===== src/rtl/mac_burst_ctrl.sv =====
// mac_burst_ctrl: memory access controller for the DLX control path.
// Turns level MR/MW requests into AS_N/WR_N/ACK_N bus cycles, with
// multi-beat bursts, address auto-increment and core stall via STOP_N.
// Optional feature macro: MAC_TIMEOUT_EN (ACK timeout counter and abort
// path). When it is undefined, ACCESS waits for ACK_N indefinitely and
// TIMEOUT_ERR is tied low.
module mac_burst_ctrl #(
  parameter int DATA_W      = 32,
  parameter int ADDR_W      = 32,
  parameter int MAX_BURST   = 4,
  parameter int TIMEOUT_CYC = 16
) (
  input  logic                           CLK,
  input  logic                           RESET,
  input  logic                           MR,
  input  logic                           MW,
  input  logic [ADDR_W-1:0]              ADDR_IN,
  input  logic [$clog2(MAX_BURST+1)-1:0] BURST_LEN,
  input  logic [DATA_W-1:0]              WDATA,
  input  logic [DATA_W-1:0]              RDATA_IN,
  input  logic                           ACK_N,
  input  logic                           ERR_CLR,
  output logic                           AS_N,
  output logic                           WR_N,
  output logic [ADDR_W-1:0]              BUS_ADDR,
  output logic [DATA_W-1:0]              BUS_WDATA,
  output logic                           WDATA_NEXT,
  output logic [DATA_W-1:0]              RDATA_OUT,
  output logic                           RDATA_VLD,
  output logic                           BUSY,
  output logic                           STOP_N,
  output logic                           TIMEOUT_ERR,
  output logic                           PROTO_ERR,
  output logic [1:0]                     MAC_STATE
);

  localparam int LEN_W = $clog2(MAX_BURST + 1);
  localparam logic [ADDR_W-1:0] ADDR_STEP = ADDR_W'(DATA_W / 8);

  typedef enum logic [1:0] {
    ST_IDLE   = 2'b00,
    ST_ACCESS = 2'b01,
    ST_GAP    = 2'b10,
    ST_DONE   = 2'b11
  } state_t;

  // Reject parameter sets the datapath cannot honour.
  if (((DATA_W % 8) != 0) || (MAX_BURST < 1) || (TIMEOUT_CYC < 1)) begin : g_param_check
    $error("mac_burst_ctrl: illegal parameter set");
  end

  state_t            state_r;
  logic              write_r;
  logic [ADDR_W-1:0] addr_r;
  logic [LEN_W-1:0]  len_r;
  logic [LEN_W-1:0]  beat_r;
  logic              as_n_r;
  logic              wr_n_r;
  logic              busy_r;
  logic [DATA_W-1:0] rdata_r;
  logic              rdata_vld_r;
  logic              proto_err_r;

  logic              req_one_s;
  logic              req_both_s;
  logic              ack_s;
  logic              last_beat_s;
  logic              timeout_hit_s;
  logic [LEN_W-1:0]  eff_len_s;
  logic              stop_n_s;
  logic [DATA_W-1:0] bus_wdata_s;

  assign req_one_s   = MR ^ MW;
  assign req_both_s  = MR & MW;
  assign ack_s       = ~ACK_N;
  assign last_beat_s = (beat_r == (len_r - LEN_W'(1)));

  // Effective burst length: zero means one beat, oversize clamps to MAX_BURST.
  always_comb begin
    eff_len_s = BURST_LEN;
    if (BURST_LEN == '0) begin
      eff_len_s = LEN_W'(1);
    end else if (BURST_LEN > LEN_W'(MAX_BURST)) begin
      eff_len_s = LEN_W'(MAX_BURST);
    end else begin
      eff_len_s = BURST_LEN;
    end
  end

`ifdef MAC_TIMEOUT_EN
  localparam int TO_W = $clog2(TIMEOUT_CYC) + 1;
  localparam logic [TO_W-1:0] TO_LAST = TO_W'(TIMEOUT_CYC - 1);

  logic [TO_W-1:0] to_cnt_r;
  logic            timeout_err_r;

  // An ack in the same cycle always wins, since a hit requires ACK_N high.
  assign timeout_hit_s = (state_r == ST_ACCESS) && ACK_N && (to_cnt_r == TO_LAST);

  // Count unacknowledged ACCESS cycles; any other cycle restarts the count.
  always_ff @(posedge CLK or posedge RESET) begin
    if (RESET) begin
      to_cnt_r <= '0;
    end else if ((state_r == ST_ACCESS) && ACK_N && !timeout_hit_s) begin
      to_cnt_r <= to_cnt_r + TO_W'(1);
    end else begin
      to_cnt_r <= '0;
    end
  end

  // Sticky timeout flag; a new timeout beats a simultaneous clear.
  always_ff @(posedge CLK or posedge RESET) begin
    if (RESET) begin
      timeout_err_r <= 1'b0;
    end else if (timeout_hit_s) begin
      timeout_err_r <= 1'b1;
    end else if (ERR_CLR) begin
      timeout_err_r <= 1'b0;
    end
  end

  assign TIMEOUT_ERR = timeout_err_r;
`else
  assign timeout_hit_s = 1'b0;
  assign TIMEOUT_ERR   = 1'b0;
`endif

  // Sticky protocol-error flag for MR and MW requested together in IDLE.
  always_ff @(posedge CLK or posedge RESET) begin
    if (RESET) begin
      proto_err_r <= 1'b0;
    end else if ((state_r == ST_IDLE) && req_both_s) begin
      proto_err_r <= 1'b1;
    end else if (ERR_CLR) begin
      proto_err_r <= 1'b0;
    end
  end

  // Main controller FSM with registered bus strobes, address and read data.
  always_ff @(posedge CLK or posedge RESET) begin
    if (RESET) begin
      state_r     <= ST_IDLE;
      write_r     <= 1'b0;
      addr_r      <= '0;
      len_r       <= '0;
      beat_r      <= '0;
      as_n_r      <= 1'b1;
      wr_n_r      <= 1'b1;
      busy_r      <= 1'b0;
      rdata_r     <= '0;
      rdata_vld_r <= 1'b0;
    end else begin
      rdata_vld_r <= 1'b0;
      case (state_r)
        ST_IDLE: begin
          if (req_one_s) begin
            write_r <= MW;
            addr_r  <= ADDR_IN;
            len_r   <= eff_len_s;
            beat_r  <= '0;
            as_n_r  <= 1'b0;
            wr_n_r  <= ~MW;
            busy_r  <= 1'b1;
            state_r <= ST_ACCESS;
          end
        end
        ST_ACCESS: begin
          if (ack_s) begin
            if (!write_r) begin
              rdata_r     <= RDATA_IN;
              rdata_vld_r <= 1'b1;
            end
            as_n_r <= 1'b1;
            wr_n_r <= 1'b1;
            if (last_beat_s) begin
              state_r <= ST_DONE;
            end else begin
              addr_r  <= addr_r + ADDR_STEP;
              beat_r  <= beat_r + LEN_W'(1);
              state_r <= ST_GAP;
            end
          end else if (timeout_hit_s) begin
            as_n_r  <= 1'b1;
            wr_n_r  <= 1'b1;
            state_r <= ST_DONE;
          end
        end
        ST_GAP: begin
          as_n_r  <= 1'b0;
          wr_n_r  <= ~write_r;
          state_r <= ST_ACCESS;
        end
        ST_DONE: begin
          busy_r  <= 1'b0;
          state_r <= ST_IDLE;
        end
        default: begin
          as_n_r  <= 1'b1;
          wr_n_r  <= 1'b1;
          busy_r  <= 1'b0;
          state_r <= ST_IDLE;
        end
      endcase
    end
  end

  // Stall the core from request accept until the final beat resolves.
  always_comb begin
    stop_n_s = 1'b1;
    case (state_r)
      ST_IDLE: begin
        stop_n_s = ~req_one_s;
      end
      ST_ACCESS: begin
        if ((ack_s && last_beat_s) || timeout_hit_s) begin
          stop_n_s = 1'b1;
        end else begin
          stop_n_s = 1'b0;
        end
      end
      ST_GAP: begin
        stop_n_s = 1'b0;
      end
      ST_DONE: begin
        stop_n_s = 1'b1;
      end
      default: begin
        stop_n_s = 1'b1;
      end
    endcase
  end

  // Write data is only driven onto the bus while a write request is active.
  always_comb begin
    bus_wdata_s = '0;
    if (write_r && (state_r != ST_IDLE)) begin
      bus_wdata_s = WDATA;
    end else begin
      bus_wdata_s = '0;
    end
  end

  assign AS_N       = as_n_r;
  assign WR_N       = wr_n_r;
  assign BUS_ADDR   = addr_r;
  assign BUS_WDATA  = bus_wdata_s;
  assign WDATA_NEXT = (state_r == ST_ACCESS) && write_r && ack_s;
  assign RDATA_OUT  = rdata_r;
  assign RDATA_VLD  = rdata_vld_r;
  assign BUSY       = busy_r;
  assign STOP_N     = stop_n_s;
  assign PROTO_ERR  = proto_err_r;
  assign MAC_STATE  = state_r;

endmodule


===== config.mk =====
export PLATFORM = ihp-sg13g2
export DESIGN_NAME = mac_burst_ctrl
export DESIGN_NICKNAME = d
export VERILOG_FILES = /design/src/rtl/mac_burst_ctrl.sv
export SDC_FILE = /design/constraint.sdc
export NUM_CORES = 1
export LEC_CHECK = 0
export BUFFER_PORTS_ARGS = -buffer_cell sg13g2_buf_2
export CAP_MARGIN = 20
export CORE_ASPECT_RATIO = 0.75
export CORE_UTILIZATION = 40
export DETAILED_ROUTE_END_ITERATION = 12
export GPL_ROUTABILITY_DRIVEN = 0
export MAX_ROUTING_LAYER = Metal4
export PLACE_DENSITY = 0.72
export SYNTH_ARGS = -nofsm -noshare
export SYNTH_HDL_FRONTEND = slang
export SYNTH_SLANG_ARGS = --single-unit

===== constraint.sdc =====
create_clock -name CLK -period 2.45 [get_ports CLK]
set_clock_uncertainty 0.05 [all_clocks]
set_input_delay 0.49 -clock CLK [delete_from_list [all_inputs] [get_ports CLK]]
set_output_delay 0.49 -clock CLK [all_outputs]
set_load 0.1 [all_outputs]

# Word level (Yosys, flattened, before mapping)

Cells that the tools add are included.

Reductions and logical operators: 18
Muxes and demuxes: 29
Bitwise gates (word level): 6
$lt $le $gt $ge: 1
Equality and inequality tests: 7
$add $sub $neg: 3

Operators with widths:

| operator                | number |
|---|---|
| $mux W32                | 4 |
| $pmux W32 S2            | 1 |
| $add A32 B3 Y32 const B | 1 |
| $mux W3                 | 5 |
| $mux W1                 | 11 |
| $pmux W2 S4             | 1 |
| $reduce_bool A2 Y1      | 4 |
| $ne A2 B2 Y1 const B    | 3 |
| $pmux W1 S3             | 2 |
| $pmux W3 S2             | 1 |
| $reduce_and A2 Y1       | 3 |
| $reduce_and A3 Y1       | 2 |
| $logic_and A1 B1 Y1     | 5 |
| $eq A2 B2 Y1 const B    | 2 |
| $mux W2                 | 2 |
| $not A1 Y1              | 4 |
| $pmux W1 S4             | 1 |
| $reduce_and A4 Y1       | 1 |
| $add A3 B1 Y3 const B   | 1 |
| $eq A3 B3 Y1            | 1 |
| $gt A3 B3 Y1 const B    | 1 |
| $logic_not A3 Y1        | 1 |
| $reduce_bool A3 Y1      | 1 |
| $sub A3 B1 Y3 const B   | 1 |
| other kinds (5)         | 5 |

Output and inout port bits: 106
Bits in registers: 78
Input bits: 105

# Depth between registers and ports, before layout

Gate-level depths: netlist of run 1.

Depth in word-level cells: 5
Mapped depth: 10
Gate-level depth less buffers: 5

# Least setup slack after synthesis of run 1

OpenSTA, ideal clock, no wires.

Kind: register to output
Start: reg state_r[1], in the netlist MAC_STATE[1]
End: out STOP_N
Stages on the path, launching flop included: 7
Arrival time: 1637 ps
Setup slack: 273 ps
Data required time: 1910 ps
Cell sequence: dfrbpq_1 buf_2 nand2b_1 buf_2 buf_4 a21oi_1 nor2_1

Word-level cells in the longest chain between the ends: 2

Ends and longest elaborated chain:

| element                              | RTL line | source |
|---|---|---|
| start: declaration                   | 52       | `state_t state_r;` |
| start signal: assignment             | 142      | `state_r <= ST_IDLE;` |
| start signal: assignment             | 164      | `state_r <= ST_ACCESS;` |
| start signal: assignment             | 176      | `state_r <= ST_DONE;` |
| $eq A2 B2 Y1 (tied with other cells) | 210      | `case (state_r)` |
| $pmux W1 S4 *                        | 210      |  |
| end: declaration                     | 31       | `output logic STOP_N,` |

Every way passes the cells marked *; elsewhere a longest branch is shown, timed or not.

# Final worst setup path of run 1

Start: reg state_r[0], in the netlist MAC_STATE[0]
End: out BUS_WDATA[19]

Word-level cells in the longest chain between the ends: 3

Ends and longest elaborated chain:

| element             | RTL line | source |
|---|---|---|
| $reduce_bool A2 Y1  | 236      | `if (write_r && (state_r != ST_IDLE)) begin` |
| $logic_and A1 B1 Y1 | 236      |  |
| $mux W32            | 236      |  |
| end: declaration    | 26       | `output logic [DATA_W-1:0] BUS_WDATA,` |

No other way between the ends.

==> summary.md, run 1 <==
## Clock network
* 0 — number of hold-repair buffers added at the cts stage
* 2 — Max Root-Sink Buffers
* 0.03 ns — clock input transition at the sequential cells of the worst setup and hold paths
* 0 — Resized Gates After CTS
* buf_8 — cell at the root of the clock tree
* done — clock tree from TritonCTS
* 0.29 ns — clock network latency to the later pin of the worst-skew pair
* 0 — number of setup buffers added after CTS
* 17 — TritonCTS buffer count
* 4 — H-tree levels
* 78 — count of clock tree sinks

## Setup path
* 1.60 ns — CP Data Arrival Time
* 4 — Critical path buffers and inverters
* 8 — peak fanout along the critical path
* MAC_STATE[0]$_DFFE_PP0P_ — startpoint of the lowest-slack register-to-register path
* 0.64 ns — Register-to-Register Setup Slack
* buf_1 — cell repeated most along the worst path
* 0.22 ns — slowest cell delay on critical path
* buffers and inverters — largest delay contributor family on the critical path
* buf_2 — cell with the biggest individual delay on the critical path
* flip-flop — Worst Setup Start Kind
* reg -> out — type of the setup path with the least slack
* MAC_STATE[0]$_DFFE_PP0P_ — Critical path origin
* 1.91 ns — CP Data Required Time
* buf_1 -> nor2_1 -> nor2b_1 -> buf_1 -> buf_1 -> and2_1 -> buf_2 — Critical Path, Cell by Cell
* output pin — CP endpoint kind

## Die
* 0.4093 — Initial Util
* 19800 µm² — Core Footprint
* 31550 µm² — area of the die
* 0 — Tap Count
* 158.3 µm — overall die height
* 211 — Ports
* 199.4 µm — Horiz. Die Dim
* 32 — Placement Rows

## Yosys
* 78 — Yosys reg bits
* 0.4716 — share of the yosys chip area belonging to registers
* 0.1197 — complex-gate fraction of the synthesized area
* 493 — Post-Synthesis Cells
* 0.005374 — xor/xnor share of the synthesized area
* 598 — post-synthesis net count
* 8103 µm² — mapped cell area
* 0.2318 — basic-gate share of the synthesized area counting and, or, nand and nor cells
* simple AND/OR/NAND/NOR gates — main combinational cell family by area after synthesis
* 0.08510 — mux contribution to synthesized area
* 16.44 µm² — Avg Cell Area, Syn
* 33 — count of cell types in the netlist
* 1 — Synth warnings

## Routing
* 273 — number of DRC markers after the initial detailed-route iteration
* 0 — # DRC
* 20.83 mm — Total Wirelength
* 4 — drt pass-1 iters
* 4445 — total number of vias
* 28.57 µm — Routed wire per std cell
* 0 — ANT nets after route
* 6.097 — ratio of routed vias to standard cells

## Finish
* 31.21% — Layout area overhead
* 834 — net count reported at finish
* 0.3155 — share of final-layout standard cells stronger than drive strength 1
* 0.5370 — final core utilization
* 1119 — filler cell count in the final layout
* 0 — diode count
* 10630 µm² — final instance area

## Global route
* 17 — largest net degree at the start of global routing
* 0 — antenna violations before repair
* 31.44 mm — first-pass GRT wire length
* 0.1212 — total global-route track usage
* 4494 — vias in the first global route
* 0 — final global-route overflow total

## Timing
* 0 — final setup vio count
* no — RSZ-0062 raised after global routing
* 0.4663 GHz — maximum clock frequency
* 0.4797 ns — transition time at the pin with the least slew margin
* 0.8087 — worst relative slew slack
* 0.2276 ns — minimum hold slack
* 0.8754 — Tcrit/Tclk final
* 1 — number of max-fanout violations in the final report
* 0 — final-report hold violation count
* 2.145 ns — post-layout minimum cycle time
* 0 — Final Max Slew Viols
* 0 ns — Fin Setup TNS

## Outcome
* fanout limit — violations in the final reports
* finished with violations — result of the run

## Run
* 0 — maximum capacitance violations

## Placement
* 16.87 mm — DPL Wire Length
* 209 — input/output buffers
* 9872 µm² — standard cell area after detailed placement

## Min path
* reg -> reg — Tightest Hold Check Type
* MAC_STATE[0]$_DFFE_PP0P_ — hold path start

## Pwr
* 646.0 nW — Lkg Pwr
* 10.64 mV — Worst IR Drop VDD
* 849.2 nW/µm² — power density over the cells

## metrics by stage
stage	std cells	power (mW)	setup slack [ns]
floorplan	493	6.749	0.2728
finish	729	9.029	0.3053
CTS	729	9.055	0.2868
global route	729	9.412	0.1783
global placement	710	7.577	0.5838
detailed placement	710	7.636	0.4532
## power by group
group          total, mW  internal (mW)  switching (mW)
registers           2.92           2.57           0.353
clock network       1.39          0.978           0.413
logic               4.71           1.13            3.59
## Yosys cell counts, drive strengths merged
cell | instances | area share
dfrbpq | 78 | 0.47
buf | 46 | 0.064
nand3 | 42 | 0.047
and2 | 41 | 0.046
o21ai | 40 | 0.045
mux2 | 38 | 0.085
inv | 32 | 0.021
nand2 | 31 | 0.028
a22oi | 22 | 0.029
nand4 | 18 | 0.024
nand2b | 17 | 0.019
nor2 | 17 | 0.016
a21oi | 13 | 0.015
nor3 | 10 | 0.012
a21o | 9 | 0.014
a221oi | 9 | 0.016
and4 | 6 | 0.011
nor4 | 5 | 0.0081
and3 | 4 | 0.0063
nor2b | 4 | 0.0045
or3 | 4 | 0.0063
nand3b | 2 | 0.0031
xnor2 | 2 | 0.0036
or2 | 1 | 0.0011
tielo | 1 | 0.00090
xor2 | 1 | 0.0018
## logic make-up after synthesis
group,after synthesis
compound gates,93
buf+inv,78
flops,78
xor+xnor,3
mux,38
simple gates,202
other cells,1
## routing by layer
| metal | GRT usage | routed length, µm |
|---|---|---|
| Metal4 | 0 | 430 |
| Metal5 | - | 0 |
| Metal3 | 0.1385 | 9210 |
| Metal2 | 0.2196 | 11190 |
## cells in the final DEF, fill, tap and decap left out, types with 18 or more instances in the layout
cell type  count
a22oi_1       22
and2_1        41
buf_1         54
buf_2        209
dfrbpq_1      78
inv_1         34
mux2_1        38
nand2_1       31
nand3_1       42
nand4_1       18
o21ai_1       40
## flip-flops by register name, indices dropped and copies added (netlist names)
signal     count
BUSY           1
PROTO_ERR      1
WR_N           1
write_r        1
RDATA_OUT     32
RDATA_VLD      1
MAC_STATE      2
BUS_ADDR      32
len_r          3
beat_r         3
AS_N           1
## layout make-up
class                   instances  area (µm²)  area share
flip-flops and latches         78        3821      0.3594
multi-input cells             336        3582      0.3369
repair buffers                263        2288      0.2152
clock buffers                  17       749.3     0.07048
inverters                      32       174.2     0.01638
clock inverters                 2       10.89    0.001024
tie cells                       1       7.258   0.0006826
## worst reg2reg max path: stages, from the launching register on
cell,delay [ns]
dfrbpq_1,0.19
buf_1,0.14
nor2b_1,0.21
a22oi_1,0.24
a21o_1,0.23
nor2_2,0.14
buf_1,0.16
buf_1,0.20
a22oi_1,0.12
## path summary, 6_finish.rpt
path | cells past startpoint | end
worst min register to register | 1 | AS_N$_DFFE_PP1P_
max in group asynchronous | 4 | BUS_ADDR[10]$_DFFE_PP0P_
min in group asynchronous | 2 | RDATA_OUT[31]$_DFFE_PP0P_
worst max-delay path | 7 | BUS_WDATA[19]
worst max register to register | 8 | BUS_ADDR[15]$_DFFE_PP0P_
worst min-delay path | 1 | AS_N$_DFFE_PP1P_
Note: power is estimated with default switching activity, not from simulation.
==> run 2: changes to the inputs <==
--- a/config.mk
+++ b/config.mk
@@ -13,5 +13,5 @@
 export GPL_ROUTABILITY_DRIVEN = 0
 export MAX_ROUTING_LAYER = Metal4
-export PLACE_DENSITY = 0.72
+export PLACE_DENSITY_LB_ADDON = 0.1
 export SYNTH_ARGS = -nofsm -noshare
 export SYNTH_HDL_FRONTEND = slang
==> constraint.sdc (replaced) <==
create_clock -name CLK -period 2.45 [get_ports CLK]
set_clock_uncertainty 0.05 [all_clocks]
set_input_delay 0.1225 -clock CLK [delete_from_list [all_inputs] [get_ports CLK]]
set_output_delay 0.1225 -clock CLK [all_outputs]
set_load 0.1 [all_outputs]
==> summary.md, run 2 (same netlist as run 1, synthesis figures left out) <==
## Outcome
* finished with violations — result of the run
* fanout limit — violations in the final reports

## Routing
* 0 — ANT nets after route, unchanged
* 22.41 mm — Total Wirelength, +7.6%
* 189 — number of DRC markers after the initial detailed-route iteration, -31%
* 29.18 µm — Routed wire per std cell, +2.1%
* 5.960 — ratio of routed vias to standard cells, -2.3%
* 0 — # DRC, unchanged
* 4577 — total number of vias, +3.0%
* 5 — drt pass-1 iters, +1

## Timing
* 0.7975 — worst relative slew slack, -0.01114
* 0.01470 ns — minimum hold slack, -0.2129 ns
* 0.6162 ns — post-route setup slack, +0.3109 ns
* 0.5076 ns — transition time at the pin with the least slew margin, +0.02792 ns
* 1.834 ns — post-layout minimum cycle time, -0.3109 ns
* no — RSZ-0062 raised after global routing
* 0 — final-report hold violation count, unchanged
* 0.5453 GHz — maximum clock frequency, +17%
* 0 — final setup vio count, unchanged
* 0 — Final Max Slew Viols, unchanged
* 1 — number of max-fanout violations in the final report, unchanged
* 0 ns — Fin Setup TNS, unchanged
* 0.7485 — Tcrit/Tclk final, -0.1269

## Finish
* buf_2 — commonest non-fill, non-tap cell in the layout
* 1075 — filler cell count in the final layout, -3.9%
* 0 — diode count, unchanged
* 768 — Final Non-Filler Cells, +5.3%
* 0.5707 — final core utilization, +0.03363
* buf_2 (211), dfrbpq_1 (78), buf_1 (49) — most used cells in the layout excluding fill and tap cells
* 0.3034 — share of final-layout standard cells stronger than drive strength 1, -0.01212
* 3821 µm² — register area, unchanged
* 3582 µm² — footprint of the multi-input gates, unchanged
* 39.43% — Layout area overhead
* 873 — net count reported at finish, +4.7%

## Run
* 0 — maximum capacitance violations, unchanged

## Min path
* in -> reg — Tightest Hold Check Type

## Global route
* 0 — antenna violations before repair, unchanged
* 0.1297 — total global-route track usage, +0.008467
* 17 — largest net degree at the start of global routing, unchanged
* 4774 — vias in the first global route, +6.2%
* 0 — final global-route overflow total, unchanged
* 33.54 mm — first-pass GRT wire length, +6.7%

## Placement
* 209 — input/output buffers, unchanged
* 0.6358 ns — Setup WS pre-CTS, +0.1826 ns
* 17.35 mm — DPL Wire Length, +2.8%
* 708 — dpl cells, -0.28%

## Die
* 31550 µm² — area of the die, unchanged
* 0 — Tap Count, unchanged
* 211 — Ports, unchanged
* 19800 µm² — Core Footprint, unchanged
* 0.4093 — Initial Util, unchanged
* 199.4 µm — Horiz. Die Dim, unchanged
* 158.3 µm — overall die height, unchanged
* 32 — Placement Rows, unchanged

## Setup path
* 1.66 ns — CP Data Arrival Time, +0.06 ns
* 8 — peak fanout along the critical path, unchanged
* flip-flop — Worst Setup Start Kind
* reg -> out — type of the setup path with the least slack
* 2.28 ns — CP Data Required Time, +0.37 ns
* output pin — CP endpoint kind

## Clock network
* 4 — H-tree levels, unchanged
* 0.29 ns — clock network latency to the later pin of the worst-skew pair, about the same
* 0 — Resized Gates After CTS, unchanged
* done — clock tree from TritonCTS
* 17 — TritonCTS buffer count, unchanged
* 2 — Max Root-Sink Buffers, unchanged
* 0.03 ns — clock input transition at the sequential cells of the worst setup and hold paths, about the same
* 78 — count of clock tree sinks, unchanged
* buf_8 — cell at the root of the clock tree

## Pwr
* 803.4 nW/µm² — power density over the cells, -5.4%
* 10.63 mV — Worst IR Drop VDD, -0.14%
* 621.1 nW — Lkg Pwr, -3.9%

run 2: cell count changes in the layout (fill, tap and decap cells not counted):
cell | before | now
dlygate4sd3_1 | 0 | 41
buf_1 | 54 | 49
buf_4 | 0 | 1
buf_2 | 209 | 211
run 2: per-stage QoR:
stage	power (mW)	area, µm²
finish	9.077	11300
global route	9.451	11300
CTS	9.092	11300
detailed placement	7.641	9869
global placement	7.616	9869
floorplan	6.749	8103
run 2: final cells by class:
type / count / share of cell area
Inverter: 32 / 0.01542
Sequential cell: 78 / 0.3382
Tie cell: 1 / 0.0006424
Clock inverter: 2 / 0.0009635
Timing Repair Buffer: 302 / 0.2614
Multi-Input combinational cell: 336 / 0.3170
Clock buffer: 17 / 0.06632
run 2: worst paths after layout:
check                                         start                        to  slack (ns)  cells after the start
min in group asynchronous                     RESET  BUS_ADDR[17]$_DFFE_PP0P_        0.13                      2
max in group asynchronous                     RESET   BUS_ADDR[7]$_DFFE_PP0P_        1.64                      4
max                        MAC_STATE[1]$_DFFE_PP0P_             BUS_WDATA[30]        0.62                      7
max reg2reg                MAC_STATE[1]$_DFFE_PP0P_  BUS_ADDR[10]$_DFFE_PP0P_        0.64                      8
min reg2reg                        BUSY$_DFFE_PP0P_          BUSY$_DFFE_PP0P_        0.24                      2
min                                     ADDR_IN[25]  BUS_ADDR[25]$_DFFE_PP0P_        0.01                      3
run 2: where the power goes:
group	internal (mW)	switching, mW
Sequential	2.57	0.349
Clock	0.978	0.408
Combinational	1.17	3.61
Total	4.71	4.36
run 2: repair_timing:
action / in CTS / in global routing
setup buffers: 0 / 0
hold buffers: 41 / 0
hold endpoints to repair: 40 / 0
endpoints found under the setup margin: 0 / 0
run 2: layer usage:
metal / vias up / wire [µm] / track usage
Metal1: 2335 / - / -
Metal3: 106 / 9583 / 0.1444
Metal5: - / 0 / -
Metal4: 0 / 418 / 0
Metal2: 2136 / 12410 / 0.2400
run 2: worst max-delay path, cell delays in order, from the launching register on:
cell and delay (ns):
dfrbpq_1 0.20, buf_1 0.16, nor2_1 0.13, nor2b_1 0.19
buf_1 0.19, buf_1 0.17, and2_1 0.12, buf_2 0.21
==> run 3: changes to the inputs <==
Clock period 2.45 ns to 1.6 ns, I/O delays scaled along.
==> summary.md, run 3 (same netlist as run 1, synthesis figures left out) <==
## Timing
* 0 — final setup vio count, unchanged
* no — RSZ-0062 raised after global routing
* 1.472 ns — post-layout minimum cycle time
* 0.3418 ns — transition time at the pin with the least slew margin, -0.1659 ns
* 0.01225 ns — minimum hold slack, -0.002452 ns
* 1 — number of max-fanout violations in the final report, unchanged
* 0 — Final Max Slew Viols, unchanged
* 0 — final-report hold violation count, unchanged
* 0.9202 — Tcrit/Tclk final
* 0.6792 GHz — maximum clock frequency
* 0.8637 — worst relative slew slack, +0.06614

## Placement
* 209 — input/output buffers, unchanged
* 11210 µm² — standard cell area after detailed placement, +14%
* 18.94 mm — DPL Wire Length, +9.2%
* 724 — dpl cells, +2.3%

## Die
* 32 — Placement Rows, unchanged
* 19800 µm² — Core Footprint, unchanged
* 31550 µm² — area of the die, unchanged
* 0.4093 — Initial Util, unchanged
* 0 — Tap Count, unchanged
* 199.4 µm — Horiz. Die Dim, unchanged
* 211 — Ports, unchanged
* 158.3 µm — overall die height, unchanged

## Clock network
* 4 — H-tree levels, unchanged
* 0.03 ns — clock input transition at the sequential cells of the worst setup and hold paths, about the same
* buf_8 — cell at the root of the clock tree
* 17 — TritonCTS buffer count, unchanged
* 0 — number of setup buffers added after CTS, unchanged
* done — clock tree from TritonCTS
* 78 — count of clock tree sinks, unchanged
* 0.30 ns — clock network latency to the later pin of the worst-skew pair, about the same
* 2 — Max Root-Sink Buffers, unchanged

## Min path
* in -> reg — Tightest Hold Check Type
* ADDR_IN[11] — hold path start

## Pwr
* 0.149 — part of the total power dissipated in the clock network, -0.004
* 0.554 — combinational cell fraction of total power, +0.028
* 6.961 mW — Psw, +60%
* 0.296 — share of total power in sequential cells, -0.025
* 11.51 mV — Worst IR Drop VDD, +8.3%
* 8.212 mW — cell internal power dissipation, +74%
* 0.4588 — switching share of power, -0.02188
* 561.9 nW — Lkg Pwr, -9.5%
* 1163 nW/µm² — power density over the cells, +45%

## Global route
* 4983 — vias in the first global route, +4.4%
* 36.16 mm — first-pass GRT wire length, +7.8%
* 17 — largest net degree at the start of global routing, unchanged
* 0.1401 — total global-route track usage, +0.01047
* 0 — final global-route overflow total, unchanged
* 0 — antenna violations before repair, unchanged

## Routing
* 29.85 µm — Routed wire per std cell, +2.3%
* 5.917 — ratio of routed vias to standard cells, -0.72%
* 4822 — total number of vias, +5.4%
* 280 — number of DRC markers after the initial detailed-route iteration, +48%
* 24.33 mm — Total Wirelength, +8.6%
* 4 — drt pass-1 iters, -1
* 0 — ANT nets after route, unchanged
* 0 — # DRC, unchanged

## Finish
* 815 — Final Non-Filler Cells, +6.1%
* buf_2 — commonest non-fill, non-tap cell in the layout
* 907 — net count reported at finish, +3.9%
* 0 — diode count, unchanged
* 13050 µm² — final instance area, +15%
* 0.3117 — share of final-layout standard cells stronger than drive strength 1, +0.008271
* buf_2 (189), dfrbpq_1 (74), buf_1 (64) — most used cells in the layout excluding fill and tap cells
* 60.99% — Layout area overhead

## Setup path
* beat_r[2]$_DFFE_PP0P_ — Critical path origin
* flip-flop — Worst Setup Start Kind
* 1.34 ns — CP Data Arrival Time, -0.32 ns
* 1.47 ns — CP Data Required Time, -0.81 ns
* BUS_ADDR[16]$_DFFE_PP0P_ — startpoint of the lowest-slack register-to-register path
* output pin — CP endpoint kind
* 3 — peak fanout along the critical path, -5
* reg -> out — type of the setup path with the least slack

## Outcome
* finished with violations — result of the run
* fanout limit — violations in the final reports

## Run
* 0 — maximum capacitance violations, unchanged

run 3: final cells by class:
class | count | area [µm²]
tie | 1 | 7.258
sequential | 78 | 3828
inverter | 32 | 176.0
fill | 955 | 6753
timing repair buffer | 336 | 4590
clock buffer | 30 | 843.7
multi-input combinational | 336 | 3589
clock inverter | 2 | 10.89
run 3: worst max-delay path, stage by stage, from the launching register on:
cell	delay, ns
dfrbpq_1	0.21
xnor2_1	0.15
mux2_1	0.22
o21ai_1	0.13
a21oi_1	0.11
nor2_2	0.06
buf_4	0.17
run 3: worst paths after layout:
path                                        endpoint  slack, ns  cells past startpoint
max                                           STOP_N       0.13                      6
min                         BUS_ADDR[11]$_DFFE_PP0P_       0.01                      4
max reg2reg                 BUS_ADDR[25]$_DFFE_PP0P_       0.17                      5
min reg2reg                         BUSY$_DFFE_PP0P_       0.24                      2
max in group asynchronous  RDATA_OUT[18]$_DFFE_PP0P_       0.57                      5
min in group asynchronous      beat_r[2]$_DFFE_PP0P_       0.39                      3
run 3: timing repair:
item,4_1_cts,5_1_grt
hold endpoints to repair,54,4
gates resized for setup,1,7
setup endpoints to repair,32,37
hold buffers,55,4
run 3: per-layer routing:
| metal | global-route usage | routed length [µm] | vias to the layer above | part of all wire |
|---|---|---|---|---|
| Metal2 | 0.2543 | 13070 | 2252 | 0.54 |
| Metal1 | - | - | 2422 | - |
| Metal5 | - | 0 | - | 0 |
| Metal3 | 0.1594 | 10630 | 148 | 0.44 |
| Metal4 | 0.0005787 | 628 | 0 | 0.026 |
run 3: power by group through the flow:
stage | Sequential, mW | Clock, mW | Combinational (mW)
floorplan | 7.14 | 0 | 3.23
global placement | 4.47 | 0 | 8.21
detailed placement | 4.50 | 0 | 8.27
CTS | 4.48 | 2.29 | 8.40
global route | 4.60 | 2.38 | 8.79
finish | 4.50 | 2.27 | 8.41
run 3: through the flow:
step | power, mW | utilization | worst slack [ns] | setup TNS, ns
2_1_floorplan | 10.37 | - | -0.07133 | -0.1077
3_3_place_gp | 12.68 | 0.5661 | 0.2177 | 0
3_5_place_dp | 12.77 | 0.5661 | 0.1591 | 0
4_1_cts | 15.17 | 0.6548 | 0.04634 | 0
5_1_grt | 15.77 | 0.6589 | 0.0008396 | 0
6_report | 15.17 | 0.6589 | 0.1277 | 0
